File: src/rtl/lcd_data_format_adapter_state_ctl_pkg.sv
// Shared constants and helpers for the LCD data-format adapter state controller:
// output FIFO depth, default widths and the per-channel phase advance rule.
package lcd_data_format_adapter_state_ctl_pkg;

  localparam int unsigned FIFO_DEPTH     = 4;
  localparam int unsigned FIFO_PTR_WIDTH = $clog2(FIFO_DEPTH);

  localparam int          DEFAULT_CHANNEL_WIDTH = 1;
  localparam int          DEFAULT_PHASE_WIDTH   = 2;
  localparam int unsigned DEFAULT_PHASE_MAX     = 2;
  localparam int          DEFAULT_DATA_WIDTH    = 8;

  // Phase to store for the channel's next beat; the caller truncates to its phase width.
  function automatic int unsigned phase_next(input int unsigned phase_used,
                                             input logic        eop,
                                             input int unsigned phase_max);
    return (eop || phase_used == phase_max) ? 0 : phase_used + 1;
  endfunction

endpackage

File: src/rtl/lcd_data_format_adapter_state_ctl_if.sv
// Stream sink/source and state-RAM signals of the adapter state controller.
// slave is the adapter side, master is the surrounding system (sources, sink, state RAM).
interface lcd_data_format_adapter_state_ctl_if
  import lcd_data_format_adapter_state_ctl_pkg::*;
#(
  parameter int CHANNEL_WIDTH = DEFAULT_CHANNEL_WIDTH,
  parameter int PHASE_WIDTH   = DEFAULT_PHASE_WIDTH,
  parameter int DATA_WIDTH    = DEFAULT_DATA_WIDTH
);

  logic [DATA_WIDTH-1:0]    in_data;
  logic [CHANNEL_WIDTH-1:0] in_channel;
  logic                     in_startofpacket;
  logic                     in_endofpacket;
  logic                     in_valid;
  logic                     in_ready;

  logic [DATA_WIDTH-1:0]    out_data;
  logic [CHANNEL_WIDTH-1:0] out_channel;
  logic [PHASE_WIDTH-1:0]   out_phase;
  logic                     out_valid;
  logic                     out_ready;

  logic [CHANNEL_WIDTH-1:0] st_rd_address;
  logic [PHASE_WIDTH-1:0]   st_rd_readdata;
  logic [CHANNEL_WIDTH-1:0] st_wr_address;
  logic [PHASE_WIDTH-1:0]   st_wr_writedata;
  logic                     st_wr_write;
  logic                     st_wr_waitrequest;

  logic                     state_lost;

  modport slave (
    input  in_data, in_channel, in_startofpacket, in_endofpacket, in_valid,
    input  out_ready, st_rd_readdata, st_wr_waitrequest,
    output in_ready, out_data, out_channel, out_phase, out_valid,
    output st_rd_address, st_wr_address, st_wr_writedata, st_wr_write, state_lost
  );

  modport master (
    output in_data, in_channel, in_startofpacket, in_endofpacket, in_valid,
    output out_ready, st_rd_readdata, st_wr_waitrequest,
    input  in_ready, out_data, out_channel, out_phase, out_valid,
    input  st_rd_address, st_wr_address, st_wr_writedata, st_wr_write, state_lost
  );

endinterface

File: src/rtl/lcd_data_format_adapter_state_fifo.sv
// Small output FIFO for the adapter; head reads as zero while empty.
// The upstream credit check guarantees push never meets a full FIFO without a pop.
module lcd_data_format_adapter_state_fifo
  import lcd_data_format_adapter_state_ctl_pkg::*;
#(
  parameter int WIDTH = 8
) (
  input  logic                      clk,
  input  logic                      reset,
  input  logic                      push,
  input  logic [WIDTH-1:0]          push_data,
  input  logic                      pop,
  output logic                      out_valid,
  output logic [WIDTH-1:0]          head,
  output logic [FIFO_PTR_WIDTH:0]   count
);

  localparam logic [FIFO_PTR_WIDTH:0] FULL_COUNT = (FIFO_PTR_WIDTH+1)'(FIFO_DEPTH);

  logic [WIDTH-1:0]          mem [FIFO_DEPTH];
  logic [FIFO_PTR_WIDTH-1:0] wr_ptr;
  logic [FIFO_PTR_WIDTH-1:0] rd_ptr;
  logic                      do_push;
  logic                      do_pop;

  assign out_valid = (count != '0);
  assign do_pop    = pop && out_valid;
  assign do_push   = push && ((count != FULL_COUNT) || do_pop);
  assign head      = out_valid ? mem[rd_ptr] : '0;

  // NOTE: sequential state uses non-blocking assignments so every register samples pre-edge values.
  always_ff @(posedge clk or posedge reset) begin
    if (reset) begin
      wr_ptr <= '0;
      rd_ptr <= '0;
      count  <= '0;
    end else begin
      if (do_push) wr_ptr <= wr_ptr + FIFO_PTR_WIDTH'(1);
      if (do_pop)  rd_ptr <= rd_ptr + FIFO_PTR_WIDTH'(1);
      case ({do_push, do_pop})
        2'b10:   count <= count + (FIFO_PTR_WIDTH+1)'(1);
        2'b01:   count <= count - (FIFO_PTR_WIDTH+1)'(1);
        default: count <= count;
      endcase
    end
  end

  // NOTE: storage has no reset; count qualifies every entry, so stale contents are never visible.
  always_ff @(posedge clk) begin
    if (do_push) mem[wr_ptr] <= push_data;
  end

endmodule

File: src/rtl/lcd_data_format_adapter_state_ctl.sv
// Tags each stream beat with its byte position within a pixel, keeping per-channel
// phase in an external state RAM through a fixed two-stage read/modify/write pipeline.
module lcd_data_format_adapter_state_ctl
  import lcd_data_format_adapter_state_ctl_pkg::*;
#(
  parameter int          CHANNEL_WIDTH = DEFAULT_CHANNEL_WIDTH,
  parameter int          PHASE_WIDTH   = DEFAULT_PHASE_WIDTH,
  parameter int unsigned PHASE_MAX     = DEFAULT_PHASE_MAX,
  parameter int          DATA_WIDTH    = DEFAULT_DATA_WIDTH
) (
  input  logic                             clk,
  input  logic                             reset,
  lcd_data_format_adapter_state_ctl_if.slave bus
);

  localparam int ENTRY_WIDTH = DATA_WIDTH + CHANNEL_WIDTH + PHASE_WIDTH;

  typedef struct packed {
    logic [DATA_WIDTH-1:0]    data;
    logic [CHANNEL_WIDTH-1:0] channel;
    logic                     sop;
    logic                     eop;
  } beat_t;

  logic                    s1_valid, s2_valid;
  beat_t                   s1_beat, s2_beat;
  logic                    accept;
  logic                    room;
  logic [PHASE_WIDTH-1:0]  phase_used;
  logic [PHASE_WIDTH-1:0]  phase_nxt;
  logic [FIFO_PTR_WIDTH:0] fifo_count;
  logic                    fifo_out_valid;
  logic [ENTRY_WIDTH-1:0]  fifo_head;
  logic                    pop;
  state_lost_t_unused_guard: assert property (@(posedge clk) disable iff (reset) 1'b1);

  // Beats in flight already own a FIFO slot, so credit counts them with the stored ones.
  assign room         = (32'(fifo_count) + 32'(s1_valid) + 32'(s2_valid)) < FIFO_DEPTH;
  assign bus.in_ready = !reset && !bus.st_wr_waitrequest && room;
  assign accept       = bus.in_valid && bus.in_ready;

  assign bus.st_rd_address = bus.in_channel;

  always_ff @(posedge clk or posedge reset) begin
    if (reset) begin
      s1_valid <= 1'b0;
      s2_valid <= 1'b0;
    end else begin
      s1_valid <= accept;
      s2_valid <= s1_valid;
    end
  end

  always_ff @(posedge clk) begin
    if (accept) begin
      s1_beat <= '{data:    bus.in_data,
                   channel: bus.in_channel,
                   sop:     bus.in_startofpacket,
                   eop:     bus.in_endofpacket};
    end
    s2_beat <= s1_beat;
  end

  // NOTE: every always_comb output is assigned on all paths, so no latch can be inferred.
  always_comb begin
    phase_used = s2_beat.sop ? '0 : bus.st_rd_readdata;
    phase_nxt  = PHASE_WIDTH'(phase_next(32'(phase_used), s2_beat.eop, PHASE_MAX));
  end

  // The state RAM's lookahead covers same-channel hazards, so writes go out unforwarded.
  assign bus.st_wr_write     = s2_valid && !bus.st_wr_waitrequest;
  assign bus.st_wr_address   = s2_beat.channel;
  assign bus.st_wr_writedata = phase_nxt;

  always_ff @(posedge clk or posedge reset) begin
    if (reset)                                   bus.state_lost <= 1'b0;
    else if (s2_valid && bus.st_wr_waitrequest)  bus.state_lost <= 1'b1;
  end

  lcd_data_format_adapter_state_fifo #(
    .WIDTH (ENTRY_WIDTH)
  ) u_fifo (
    .clk       (clk),
    .reset     (reset),
    .push      (s2_valid),
    .push_data ({s2_beat.data, s2_beat.channel, phase_used}),
    .pop       (pop),
    .out_valid (fifo_out_valid),
    .head      (fifo_head),
    .count     (fifo_count)
  );

  assign pop           = fifo_out_valid && bus.out_ready;
  assign bus.out_valid = fifo_out_valid;
  assign {bus.out_data, bus.out_channel, bus.out_phase} = fifo_head;

endmodule

File: src/flat_wrapper.sv
// flat-port wrapper written by rule: the top's interface ports become plain ports
module lcd_data_format_adapter_state_ctl_flat import lcd_data_format_adapter_state_ctl_pkg::*;
#(
  parameter int          CHANNEL_WIDTH = DEFAULT_CHANNEL_WIDTH,
  parameter int          PHASE_WIDTH   = DEFAULT_PHASE_WIDTH,
  parameter int unsigned PHASE_MAX     = DEFAULT_PHASE_MAX,
  parameter int          DATA_WIDTH    = DEFAULT_DATA_WIDTH
)
  (clk, reset, bus_in_data, bus_in_channel, bus_in_startofpacket, bus_in_endofpacket, bus_in_valid, bus_out_ready, bus_st_rd_readdata, bus_st_wr_waitrequest, bus_in_ready, bus_out_data, bus_out_channel, bus_out_phase, bus_out_valid, bus_st_rd_address, bus_st_wr_address, bus_st_wr_writedata, bus_st_wr_write, bus_state_lost);
  lcd_data_format_adapter_state_ctl_if #(.CHANNEL_WIDTH(CHANNEL_WIDTH), .PHASE_WIDTH(PHASE_WIDTH), .DATA_WIDTH(DATA_WIDTH)) bus_i ();
  input  logic clk;
  input  logic reset;
  input wire logic [$bits(bus_i.in_data)-1:0] bus_in_data;
  input wire logic [$bits(bus_i.in_channel)-1:0] bus_in_channel;
  input wire logic [$bits(bus_i.in_startofpacket)-1:0] bus_in_startofpacket;
  input wire logic [$bits(bus_i.in_endofpacket)-1:0] bus_in_endofpacket;
  input wire logic [$bits(bus_i.in_valid)-1:0] bus_in_valid;
  input wire logic [$bits(bus_i.out_ready)-1:0] bus_out_ready;
  input wire logic [$bits(bus_i.st_rd_readdata)-1:0] bus_st_rd_readdata;
  input wire logic [$bits(bus_i.st_wr_waitrequest)-1:0] bus_st_wr_waitrequest;
  output wire logic [$bits(bus_i.in_ready)-1:0] bus_in_ready;
  output wire logic [$bits(bus_i.out_data)-1:0] bus_out_data;
  output wire logic [$bits(bus_i.out_channel)-1:0] bus_out_channel;
  output wire logic [$bits(bus_i.out_phase)-1:0] bus_out_phase;
  output wire logic [$bits(bus_i.out_valid)-1:0] bus_out_valid;
  output wire logic [$bits(bus_i.st_rd_address)-1:0] bus_st_rd_address;
  output wire logic [$bits(bus_i.st_wr_address)-1:0] bus_st_wr_address;
  output wire logic [$bits(bus_i.st_wr_writedata)-1:0] bus_st_wr_writedata;
  output wire logic [$bits(bus_i.st_wr_write)-1:0] bus_st_wr_write;
  output wire logic [$bits(bus_i.state_lost)-1:0] bus_state_lost;
  assign bus_i.in_data = bus_in_data;
  assign bus_i.in_channel = bus_in_channel;
  assign bus_i.in_startofpacket = bus_in_startofpacket;
  assign bus_i.in_endofpacket = bus_in_endofpacket;
  assign bus_i.in_valid = bus_in_valid;
  assign bus_i.out_ready = bus_out_ready;
  assign bus_i.st_rd_readdata = bus_st_rd_readdata;
  assign bus_i.st_wr_waitrequest = bus_st_wr_waitrequest;
  assign bus_in_ready = bus_i.in_ready;
  assign bus_out_data = bus_i.out_data;
  assign bus_out_channel = bus_i.out_channel;
  assign bus_out_phase = bus_i.out_phase;
  assign bus_out_valid = bus_i.out_valid;
  assign bus_st_rd_address = bus_i.st_rd_address;
  assign bus_st_wr_address = bus_i.st_wr_address;
  assign bus_st_wr_writedata = bus_i.st_wr_writedata;
  assign bus_st_wr_write = bus_i.st_wr_write;
  assign bus_state_lost = bus_i.state_lost;
  lcd_data_format_adapter_state_ctl #(.CHANNEL_WIDTH(CHANNEL_WIDTH), .PHASE_WIDTH(PHASE_WIDTH), .PHASE_MAX(PHASE_MAX), .DATA_WIDTH(DATA_WIDTH)) u_core (.clk(clk), .reset(reset), .bus(bus_i));
endmodule
File: config.mk
export PLATFORM = asap7
export DESIGN_NAME = lcd_data_format_adapter_state_ctl_flat
export DESIGN_NICKNAME = d
export VERILOG_FILES = /design/src/rtl/lcd_data_format_adapter_state_ctl_pkg.sv /design/src/rtl/lcd_data_format_adapter_state_ctl_if.sv /design/src/rtl/lcd_data_format_adapter_state_fifo.sv /design/src/rtl/lcd_data_format_adapter_state_ctl.sv /design/src/flat_wrapper.sv
export SDC_FILE = /design/constraint.sdc
export NUM_CORES = 1
export LEC_CHECK = 0
export ABC_CLOCK_PERIOD_IN_PS = 220
export BUFFER_PORTS_ARGS = -buffer_cell BUFx2_ASAP7_75t_R
export CAP_MARGIN = 0
export CORE_MARGIN = 2
export CORE_UTILIZATION = 43
export CORNER = TC
export CTS_BUF_LIST = BUFx2_ASAP7_75t_R
export DETAILED_ROUTE_END_ITERATION = 10
export PLACE_DENSITY = 0.65
export RECOVER_POWER = 50
export SETUP_SLACK_MARGIN = 2.0
export SYNTH_ARGS = -nofsm -noshare
export SYNTH_HDL_FRONTEND = slang
export SYNTH_SLANG_ARGS = --single-unit
File: constraint.sdc
# times in ps, capacitances in fF
create_clock -name clk -period 220 [get_ports clk]
set_input_delay 11 -clock clk [delete_from_list [all_inputs] [get_ports clk]]
set_output_delay 11 -clock clk [all_outputs]
set_load 5 [all_outputs]
# ---- Yosys cells after proc, flatten, opt, wreduce, memory -nomap -nowiden
# Memories as Yosys holds them, arrays and structs flattened.
# Index checks and enable logic that the tools add are counted.
dict set report word_totals {
  register_bits 32
  mem_bits_rw 44
  in_bits 18
  out_inout_bits 19
  n_memories 1
}
# memory words width read_ports rd_ports_with_merged_regs write_ports line
set mem_list {}
lappend mem_list {u_core.u_fifo.mem 4 11 1 0 1 lcd_data_format_adapter_state_fifo.sv:20} ;# logic [WIDTH-1:0] mem [FIFO_DEPTH];
dict set report op_classes {
  n_addsub 7
  magnitude_cmp 1
  eq_ne 4
  mux 6
  reduce_logical 14
}
# cell count
set ops {}
lappend ops {{$add A32 B1 Y32} 1}
lappend ops {{$lt A32 B3 Y1 const B} 1}
lappend ops {{$mux W11} 1}
lappend ops {{$logic_and A1 B1 Y1} 8}
lappend ops {{$add A2 B1 Y2 const B} 3}
lappend ops {{$pmux W3 S2} 1}
lappend ops {{$add A3 B1 Y4} 1}
lappend ops {{$eq A2 B2 Y1 const B} 2}
lappend ops {{$mux W2} 2}
lappend ops {{$add A3 B1 Y3 const B} 1}
lappend ops {{$ne A3 B3 Y1 const B} 1}
lappend ops {{$reduce_bool A3 Y1} 1}
lappend ops {{$sub A3 B1 Y3 const B} 1}
lappend ops {{$eq A2 B1 Y1 const B} 1}
lappend ops {{$logic_not A1 Y1} 2}
lappend ops {{$logic_or A1 B1 Y1} 2}
lappend ops {{$mux W1} 2}
lappend ops {{$reduce_bool A2 Y1} 1}

# ---- Logic depth before layout (Yosys ltp)
# Gate-level depths: netlist (run 1).
dict set report logic_depth {
  ltp_word 7
  mapped_depth 7
  mapped_depth_nobuf 4
}

# ---- Modules after synthesis
# From an unflattened synthesis (run 1), not the netlist that was laid out.
dict set report unflattened {
  hier_cells 378
  area_unflattened_um2 50.126
}
# module instances cells_each area_each_um2 seq_area_each_um2
set modules_own_cells {}
lappend modules_own_cells {lcd_data_format_adapter_state_fifo 1 280 36.814 15.484}
lappend modules_own_cells {lcd_data_format_adapter_state_ctl 1 98 13.312 7.552}

# ---- Least setup slack after synthesis (run 1)
# OpenSTA, ideal clock, no wires.
dict set report synth_timing {
  path_kind {flip-flop to flip-flop}
  from {register u_core.s2_valid}
  to {register u_core.s1_beat[0] in the netlist's numbering}
  setup_ps 17.5
  arrival_time_ps 229.0
  required_ps 202.5
  setup_slack_ps -26.5
  stages_incl_launch_ff 8
  n_path_buf 3
  path_cell_list {DFFASRHQNx1 BUFx6f NOR3x1 OR5x1 BUFx6f BUFx12f NAND2x1 OA21x2}
}
dict set report synth_via {
  elab_chain_cells 4
}
# element line
set synth_rtl {}
lappend synth_rtl {{from (decl)} lcd_data_format_adapter_state_ctl.sv:25} ;# logic s1_valid, s2_valid;
lappend synth_rtl {{from (signal assigned)} lcd_data_format_adapter_state_ctl.sv:50} ;# s2_valid <= s1_valid;
lappend synth_rtl {{$add A32 B1 Y32} lcd_data_format_adapter_state_ctl.sv:38} ;# assign room = (32'(fifo_count) + 32'(s1_valid) + 32'(s2_valid)) < FIFO_DEPTH;
lappend synth_rtl {{$lt A32 B3 Y1} lcd_data_format_adapter_state_ctl.sv:38}
lappend synth_rtl {{$logic_and A1 B1 Y1} lcd_data_format_adapter_state_ctl.sv:39} ;# assign bus.in_ready = !reset && !bus.st_wr_waitrequest && room;
lappend synth_rtl {{$logic_and A1 B1 Y1} lcd_data_format_adapter_state_ctl.sv:40} ;# assign accept = bus.in_valid && bus.in_ready;
lappend synth_rtl {{to (signal assigned)} lcd_data_format_adapter_state_ctl.sv:56} ;# s1_beat <= '{data: bus.in_data,
lappend synth_rtl {{to (decl)} lcd_data_format_adapter_state_ctl.sv:26} ;# beat_t s1_beat, s2_beat;
# Every way passes these cells.
# A chain may end at the register's enable or synchronous reset.

# ---- Final worst setup path (run 1)
dict set report layout_timing {
  from {register u_core.u_fifo.rd_ptr[0]}
  to {output port bus_out_data[5]}
}
dict set report layout_via {
  elab_chain_cells 2
}
# element line
set layout_rtl {}
lappend layout_rtl {{from (decl)} lcd_data_format_adapter_state_fifo.sv:22} ;# logic [FIFO_PTR_WIDTH-1:0] rd_ptr;
lappend layout_rtl {{from (signal assigned)} lcd_data_format_adapter_state_fifo.sv:39} ;# if (do_pop) rd_ptr <= rd_ptr + FIFO_PTR_WIDTH'(1);
lappend layout_rtl {{$mem_v2 Z4 W11} -}
lappend layout_rtl {{$mux W11} lcd_data_format_adapter_state_fifo.sv:29} ;# assign head = out_valid ? mem[rd_ptr] : '0;
lappend layout_rtl {{to (decl)} flat_wrapper.sv:22} ;# output wire logic [$bits(bus_i.out_data)-1:0] bus_out_data;
# Every way passes these cells.

==> results of run 1 <==
## cells by family (layout without fill, tap and decap cells)
group                  after synthesis  count (layout)  synth area share (%)
AND/OR/NAND/NOR                    108             109                  19.3
AO/OA/AOI/OAI                      104             104                  23.3
buffers and inverters               77             205                  9.60
flip-flops                          76              76                  46.4
XOR/XNOR                             4               4                  1.29
other                                1              10                0.0881
## layer usage
layer  wire length, um  share of wire (%)
M2                 421                 41
M3                 473                 47
M4                  90                8.8
M5                  31                3.0
M6                   0                  0
M7                   0                  0
## power by group
part	internal, W	total [W]	switching [W]	leakage [nW]
registers	0.000646	0.000751	0.000105	16.6
clock network	0.0000573	0.000206	0.000149	1.22
logic	0.000539	0.000990	0.000452	46.6
total	0.00124	0.00195	0.000706	64.4
## Yosys cell counts, drive strengths merged
library cell / n
AOI21: 31
XNOR2: 4
AO21: 8
TIEHI: 1
OR5: 1
AND4: 1
BUF: 29
DFFASRHQN: 10
INV: 48
OR4: 1
OR3: 3
OA21: 33
OAI21: 3
NOR3: 1
OA31: 1
NOR2: 4
DFFHQN: 66
AND2: 4
AND3: 38
OA211: 27
OR2: 3
AOI211: 1
NAND2: 52
## worst max-delay path, stage by stage (launching register included)
cell and delay, ps:
DFFASRHQNx1 66, BUFx6f 27, BUFx12f 22, NAND2x1 8, OA211x2 35, OA21x2 25, BUFx3 23
## per-stage QoR
| step | instances | hold slack [ps] |
|---|---|---|
| 2_1_floorplan | 379 | 10.6 |
| 3_3_place_gp | 496 | 34.7 |
| 3_5_place_dp | 496 | 34.2 |
| 4_1_cts | 579 | 1.42 |
| 5_1_grt | 586 | 1.76 |
| 6_report | 586 | 8.09 |
## area by class of cell
cell class / count / area [um^2] / share of cell area (%)
multi-input cells: 217 / 23.3 / 34.8
flip-flops and latches: 76 / 23.0 / 34.3
repair buffers: 141 / 14.6 / 21.8
well taps: 78 / 2.27 / 3.39
inverters: 48 / 2.16 / 3.22
clock buffers: 10 / 0.729 / 1.09
clock inverters: 6 / 0.481 / 0.717
tie cells: 10 / 0.437 / 0.652
## flip-flops by register name, indices dropped and copies added, names as in the netlist
register                  count
u_core.bus.st_wr_address      1
u_core.bus.state_lost         1
u_core.s1_beat               11
u_core.s1_valid               1
u_core.s2_beat               10
u_core.s2_valid               1
u_core.u_fifo.count           3
u_core.u_fifo.mem            44
u_core.u_fifo.rd_ptr          2
u_core.u_fifo.wr_ptr          2
## cell usage in the layout, fill, tap and decap left out
cell type and n:
OR2x2 3, DFFASRHQNx1 10, AND2x2 3, DFFHQNx1 66, BUFx12f 6, OA21x2 33
INVx2 4, AO21x1 8, OR4x1 1, INVx5 1, XNOR2x2 4, AND3x4 1
OR5x1 1, AND3x1 37, NOR2x1 2, BUFx6f 36, BUFx3 36, INVx1 45
NAND2x2 20, OAI21x1 3, NAND2x1 33, OA31x2 1, OA211x2 27, OR3x1 3
NOR3x1 1, AOI21x1 31, AOI211x1 1, BUFx2 72, NOR2x2 2, INVx3 1
BUFx4f 1, TIEHIx1 10, AND2x4 1, INVx4 3, AND4x1 1
## path summary, 6_finish.rpt
kind	cells after the start	start	endpoint	slack (ps)
worst min register to register	1	u_core.s1_beat[2]	u_core.bus.st_wr_address	44
worst max register to register	7	u_core.u_fifo.count[0]	u_core.s1_beat[2]	-35
min in group asynchronous	6	reset	u_core.u_fifo.count[2]	15
worst max-delay path	6	u_core.u_fifo.rd_ptr[0]	bus_out_data[5]	-65
worst min-delay path	5	bus_out_ready	u_core.u_fifo.rd_ptr[0]	8
max in group asynchronous	6	reset	u_core.u_fifo.rd_ptr[0]	181
## what timing repair did
action,in CTS,in global routing
pin swaps,21,16
gates resized for setup,82,21
endpoints found under the hold margin,25,0
gates cloned,9,0
setup buffers,16,7
hold buffers,42,0
setup endpoints to repair,71,78
==> results.md, run 1 <==
* Synth Area per Inst at 0.134 um^2
* Pleak at 64.4 nW
* CP endpoint kind: output port
* Clock Latency Late Sink at 66 ps
* Area grow syn2layout at 35.1%
* Setup TNS at -2025 ps
* WP data required at 209 ps
* Final nets at 521
* M4 Resource Use GR at 1.95%
* Peak Freq at 3510 MHz
* Fill cells at 557
* Grt total ovfl at 0
* Core box area at 113 um^2
* Die height at 14.7 um
* Mapped Cells at 370
* Fin util at 59.6%
* Die Area at 217 um^2
* Antenna Violating Nets Remaining at 0
* Vias per cell at 6.09
* Initial Util at 44.1%
* Crit path time final at 285 ps
* Power per cell area at 29000 mW/mm^2
* Final Cycle Share at 129%
* Syn. warnings at 1
* Setup ws final at -64.5 ps
* # H-tree levels at 3
* PortBufs at 36
* Detailed Place HPWL at 672 um
* Drt first-iter violations at 85
* GP Congestion at 0.528
* CTS tree: built
* Non-Filler Cell Area, Final at 67.1 um^2
* Setup violations, final at 75
* Pre-Repair DR Iteration Count at 4
* CTS Buf Count at 9
* CP Launch Type: register
* Failing checks: negative setup slack
* Crit Path Class: reg2out
* Synth top area share at 38.8%
* CP Max Fanout at 6
* WP data arrival at 274 ps
* Synth area leaders: DFFHQNx1 (39%), NAND2x1 (9.2%), DFFASRHQNx1 (7.6%)
* Gr usage total at 5.93%
* Inserted Diodes at 0
* Top Usage Layer GRT: M2
* Die Wd at 14.7 um
* Clk sinks at 76
* Post-synth cell types at 27
* Routed length per instance at 1.74 um
* Mapped cell area at 49.6 um^2
* Vias in the first global route at 3412
* GRT M2 Usage at 13.5%
* Final Max Slew Viols at 0
* FF+latch count, synth at 76
* Hold Violations, Final at 0
* Hold WC Path Type: in2reg
* Worst clock skew at 6.09 ps
* M3 demand-to-capacity share in global routing at 11.3%
* Outcome: complete, but fails checks
* Share of layout cells above drive strength 1 at 50.2%
* Vias at 3571
* Rows at 39
* Post-synthesis sequential area ratio at 46.4%
* Residual DRC at 0
* Total wire length at 1020 um
* Post-Place Setup Slack at -21.8 ps
* Root Driver: BUFx2
* Clock buffer depth at 2
* Global-route wire length before repair at 1650 um
* PnR Total Power at 0.00195 W
* Reg clk slew, reported paths at 39 ps
* Worst VDD drop at 12.2 mV
* Dpl cell area at 55.9 um^2
* Max-Cap Viols at 0
* Ports at 37
* Slew of the pin with the lowest slew margin at 87.9 ps
* RSZ-0062 raised after global routing: true
* Largest net degree at the start of global routing at 23
* Slew HR at 72.5%
* Largest area contributor in the netlist: DFFHQNx1
(Power assumes the default switching activity.)
==> inputs of run 2 (changes only) <==
Settings changed: PLACE_DENSITY 0.65 to 0.73.
==> run 2 against run 1 <==
Routed wire length grew 3.2%; final cell count is 0.34% higher; first-iteration DRC count is 2.4% lower; cell area up 0.15%; sequential share of layout area decreased by 0.052 points; critical path depth unchanged; the run still ends with negative setup slack unresolved; die area is the same; maximum frequency is 1.8% lower; non-clock buffer count is 2 higher; worst hold slack worse by 0.89 ps; highest routed layer unchanged.
==> results.md, run 2 (synthesis results as in run 1) <==
* Setup ws final at -69.7 ps
* Share of layout cells above drive strength 1 at 50.4%
* Reg clk slew, reported paths at 39 ps
* PnR Total Power at 0.00191 W
* Clk network pwr share at 11.0%
* Clk sinks at 76
* Failing checks: negative setup slack
* Setup TNS at -2540 ps
* Switching power at 0.000704 W
* Vias per cell at 6.13
* Slowest-stage cell, CP: DFFASRHQNx1
* Largest register FFs at 44
* Crit path cell chain: BUFx6f > BUFx6f > NAND2x1 > OA211x2 > OA21x2 > BUFx3
* Worst VDD drop at 12.9 mV
* Dpl cell area at 56.1 um^2
* Biggest register: u_core.u_fifo.mem
* Most common cell after layout, fill and taps aside: BUFx2
* Grt total ovfl at 0
* Clock buffer depth at 2
* Final Cycle Share at 132%
* R2R depth at 7
* Fin Hold WS at 7.20 ps
* CTS Buf Count at 9
* Antenna Violating Nets Remaining at 0
* Total wire length at 1050 um
* Clock Latency Late Sink at 66 ps
* Die height at 14.7 um
* M3 demand-to-capacity share in global routing at 12.0%
* Final Max Slew Viols at 0
* M4 Resource Use GR at 2.22%
* Global-route wire length before repair at 1680 um
* Setup violations, final at 75
* Power per cell area at 28500 mW/mm^2
* Area grow syn2layout at 35.3%
* Slew HR at 77.7%
* Worst hold path startpoint: bus_out_ready
* Vias at 3602
* Pleak at 65.2 nW
* GRT M2 Usage at 13.2%
* Setup crit start: u_core.u_fifo.rd_ptr[0]
* RSZ-0062 raised after global routing: true
* Largest net degree at the start of global routing at 27
* Slew of the pin with the lowest slew margin at 71.3 ps
* Drt first-iter violations at 83
* Hold Violations, Final at 0
* Hold WC Path Type: in2reg
* CP Max Fanout at 6
* Power share of the combinational group at 49.7%
* Initial Util at 44.1%
* Final nets at 523
* Outcome: complete, but fails checks
* # H-tree levels at 3
* Gr usage total at 6.04%
* Rows at 39
* Die Wd at 14.7 um
* WP data arrival at 279 ps
* Crit-path most repeated cell: BUFx6f
* Layout Cells excl Fill at 588
* Most frequent cells in the layout: BUFx2 (72), DFFHQNx1 (66), INVx1 (43), BUFx6f (39), AND3x1 (37)
* Routed length per instance at 1.79 um
* Die Area at 217 um^2
* Residual DRC at 0
* Biggest registers after layout: u_core.u_fifo.mem x44, u_core.s1_beat x11, u_core.s2_beat x10
* Max-Cap Viols at 0
* Worst clock skew at 6.12 ps
* Worst path bufs/invs at 3
* Crit path time final at 290 ps
* Pre-Repair DR Iteration Count at 4
* GP Congestion at 0.539
* WHS Path Cells at 5
* Inserted Diodes at 0
* Origin of the critical flop-to-flop path: u_core.u_fifo.count[1]
* Core box area at 113 um^2
* Int Power at 0.00121 W
* Worst path depth at 6
* Net switching fraction of the power at 36.8%
* Placed insts at 498
* CP endpoint kind: output port
* Non-Filler Cell Area, Final at 67.2 um^2
* Root Driver: BUFx2
* Max stage delay on crit path at 70 ps
* Crit Path Class: reg2out
* Ports at 37
* Vias in the first global route at 3453
* Top Usage Layer GRT: M2
* Peak Freq at 3450 MHz
* WP data required at 209 ps
* PortBufs at 36
* CP Launch Type: register
* Detailed Place HPWL at 664 um
* CP delay by family, top: buffers and inverters
* Sequential Power Share at 39.3%
* CTS tree: built
==> run 2: changes by cell type in the layout (fill, tap and decap cells not counted), sizes merged <==
cell	previous run	this run
BUF	151	153
==> run 2: what timing repair did <==
item | in CTS | in global routing
hold buffers | 42 | 0
pin swaps | 22 | 19
hold endpoints to repair | 25 | 0
setup buffers | 17 | 8
resized for setup | 86 | 23
endpoints found under the setup margin | 73 | 78
gates cloned | 8 | 1
==> run 2: power groups by stage <==
stage | combinational, W | sequential (W) | clock [W]
4_1_cts | 0.000928 | 0.000749 | 0.000210
3_5_place_dp | 0.000761 | 0.000767 | 0
3_3_place_gp | 0.000752 | 0.000765 | 0
6_report | 0.000952 | 0.000752 | 0.000210
5_1_grt | 0.000994 | 0.000762 | 0.000222
2_1_floorplan | 0.000627 | 0.000753 | 0
==> run 2: cell type report <==
| cell class | instances | area (um^2) |
|---|---|---|
| tap | 78 | 2.27 |
| clock buffer | 10 | 0.729 |
| inverter | 48 | 2.23 |
| multi-input combinational | 217 | 23.3 |
| sequential | 76 | 23.0 |
| fill | 527 | 45.4 |
| timing repair buffer | 143 | 14.6 |
| clock inverter | 6 | 0.496 |
| tie | 10 | 0.437 |
==> run 2: per-stage QoR <==
stage | worst slack (ps) | utilization (%)
finish | -69.7 | 59.7
floorplan | -23.8 | -
global placement | -21.5 | 49.8
detailed placement | -26.6 | 49.8
CTS | -67.9 | 58.2
global route | -81.1 | 59.7
==> run 2: worst paths after layout <==
path | slack (ps) | endpoint
max | -70 | bus_out_data[3]
min | 7 | u_core.u_fifo.rd_ptr[0]
max reg2reg | -40 | u_core.s1_beat[7]
min reg2reg | 49 | u_core.s2_beat[8]
max in group asynchronous | 182 | u_core.s1_valid
min in group asynchronous | 15 | u_core.u_fifo.wr_ptr[1]
==> run 2: routing by layer <==
layer | share of wire (%) | vias up | routed length, um
M6 | 0 | 0 | 0
M3 | 48 | 156 | 503
M5 | 2.4 | 0 | 25
M1 | - | 1477 | -
M7 | 0 | - | 0
M4 | 9.1 | 23 | 96
M2 | 40 | 1946 | 424
==> run 2: tightest hold or removal path, stage by stage <==
cell	delay, ps
BUFx2	15
BUFx2	18
BUFx3	25
AOI21x1	14
NOR2x1	9
==> inputs of run 3 (changes only) <==
Settings changed: CORE_UTILIZATION 43 to 55, PLACE_DENSITY 0.73 to 0.88, SLEW_MARGIN set to 20.
==> run 3 against run 2 <==
The flow still finishes with violations (negative setup slack); count of clock-buffer cells in the layout unchanged; setup slack got worse by 1.5 ps; first-iteration DRC count increased by 37%; clock power decreased by 5%; die area decreased by 16%; maximum frequency decreased by 0.52%; sequential cell count unchanged; power increased by 1.8%; utilization increased by 18 points; worst hold slack improved by 1.0 ps.
==> results.md, run 3 (synthesis results as in run 1) <==
* Root Driver: BUFx2
* Initial Util at 57.6%
* CTS tree: built
* Crit-path most repeated cell: BUFx6f
* Clock Latency Late Sink at 68 ps
* WP data arrival at 280 ps
* Gr usage total at 7.32%
* Failing checks: negative setup slack
* Inserted Diodes at 0
* Slowest-stage cell, CP: DFFASRHQNx1
* Core box area at 86.3 um^2
* Die height at 13.5 um
* Grt total ovfl at 0
* Largest net degree at the start of global routing at 27
* Detailed Place HPWL at 628 um
* WP data required at 209 ps
* CP Max Fanout at 6
* Most common cell after layout, fill and taps aside: BUFx2
* Total wire length at 1110 um
* Drt first-iter violations at 114
* Area grow syn2layout at 34.2%
* Worst VDD drop at 11.4 mV
* Pleak at 64.2 nW
* Final Max Slew Viols at 0
* Final nets at 517
* Max stage delay on crit path at 70 ps
* CP delay by family, top: buffers and inverters
* Clock buffer depth at 2
* PnR Total Power at 0.00195 W
* CTS Buf Count at 9
* Slew of the pin with the lowest slew margin at 70.3 ps
* RSZ-0062 raised after global routing: true
* Most frequent cells in the layout: BUFx2 (72), DFFHQNx1 (66), INVx1 (44), AND3x1 (37), BUFx6f (36)
* PortBufs at 36
* Hold Violations, Final at 0
* Max-Cap Viols at 0
* Crit path cell chain: BUFx6f > BUFx12f > NAND2x1 > OA211x2 > OA21x2 > BUFx6f
* Power per cell area at 29200 mW/mm^2
* Hold WC Path Type: in2reg
* Vias at 3717
* # H-tree levels at 3
* Largest register FFs at 44
* Slew HR at 78.0%
* Setup ws final at -71.2 ps
* Biggest register: u_core.u_fifo.mem
* Pre-Repair DR Iteration Count at 4
* Reg clk slew, reported paths at 39 ps
* Setup violations, final at 77
* Share of layout cells above drive strength 1 at 50.6%
* Vias per cell at 6.50
* Crit path time final at 291 ps
* Routed length per instance at 1.95 um
* Rows at 34
* Clk sinks at 76
* CP Launch Type: register
* Global-route wire length before repair at 1710 um
* Antenna Violating Nets Remaining at 0
* Outcome: complete, but fails checks
* Die Wd at 13.5 um
* Residual DRC at 0
* Peak Freq at 3430 MHz
* Fin Hold WS at 8.21 ps
* Final Cycle Share at 132%
* GP Congestion at 0.553
* Die Area at 182 um^2
* Ports at 37
* Crit Path Class: reg2out
* CP endpoint kind: output port
* Worst path bufs/invs at 3
* Biggest registers after layout: u_core.u_fifo.mem x44, u_core.s1_beat x11, u_core.s2_beat x10
* Vias in the first global route at 3450
* Worst clock skew at 8.76 ps
run 3: cell types whose count changed in the layout (fill, tap and decap cells not counted), moves of 2 or more:
cell / change
BUFx3: -6
NAND2x1: -6
NAND2x2: +5
BUFx6f: -3
AND2x2: -2
AND2x4: +2
BUFx12f: +2
BUFx4f: +2
INVx2: +2
run 3: area by class of cell:
| class | instances | area [um^2] |
|---|---|---|
| tap | 68 | 1.98 |
| inverter | 48 | 2.19 |
| multi-input combinational | 216 | 23.4 |
| tie | 10 | 0.437 |
| fill | 320 | 19.6 |
| clock inverter | 6 | 0.408 |
| sequential | 76 | 23.0 |
| timing repair buffer | 138 | 14.4 |
| clock buffer | 10 | 0.729 |
run 3: final timing paths:
kind                                      endpoint                    start  slack, ps  cells after the start
setup reg to reg                 u_core.s1_beat[8]   u_core.u_fifo.count[1]        -48                      6
setup / recovery                  bus_out_phase[1]  u_core.u_fifo.rd_ptr[0]        -71                      6
hold reg to reg                  u_core.s2_beat[1]        u_core.s1_beat[1]         48                      1
hold / removal             u_core.u_fifo.mem[0][0]    bus_st_rd_readdata[0]          8                      5
max in group asynchronous  u_core.u_fifo.rd_ptr[0]                    reset        179                      6
min in group asynchronous   u_core.u_fifo.count[0]                    reset         13                      6
run 3: worst register-to-register path: stages (launching register included):
cell and delay (ps):
DFFASRHQNx1 77, BUFx3 29, NOR3x1 17, OR5x1 56, BUFx6f 33, BUFx6f 27
OA21x2 24
run 3: timing repair:
action | CTS | global route
hold buffers | 42 | 0
setup endpoints to repair | 75 | 78
cloned | 10 | 1
setup buffers | 17 | 8
endpoints found under the hold margin | 24 | 0
resized for setup | 89 | 29
pin swaps | 28 | 14
run 3: power breakdown:
group          internal, W  switching (W)  total [W]
registers         0.000646       0.000114   0.000760
logic             0.000534       0.000455   0.000989
clock network    0.0000549       0.000146   0.000200
run 3: per-layer routing:
metal  GRT usage, %  up-vias  share of wire [%]  wire length (um)
M2             15.4     2000                 35               393
M7                0        -                  0                 0
M3             15.6      230                 52               579
M5             1.86        0                1.5                17
M1                -     1465                  -                 -
M4             2.51       22                 11               123
M6                0        0                  0                 0
run 3: stage by stage:
step / util [%] / setup WS, ps / instance area, um^2 / std cells / TNS, ps
2_1_floorplan: - / -23.8 / 51.0 / 379 / -602
3_3_place_gp: 63.7 / -18.9 / 55.0 / 480 / -561
3_5_place_dp: 63.7 / -24.0 / 55.0 / 480 / -787
4_1_cts: 74.9 / -65.8 / 64.6 / 565 / -1877
5_1_grt: 77.3 / -79.6 / 66.6 / 572 / -2767
6_report: 77.3 / -71.2 / 66.6 / 572 / -2405
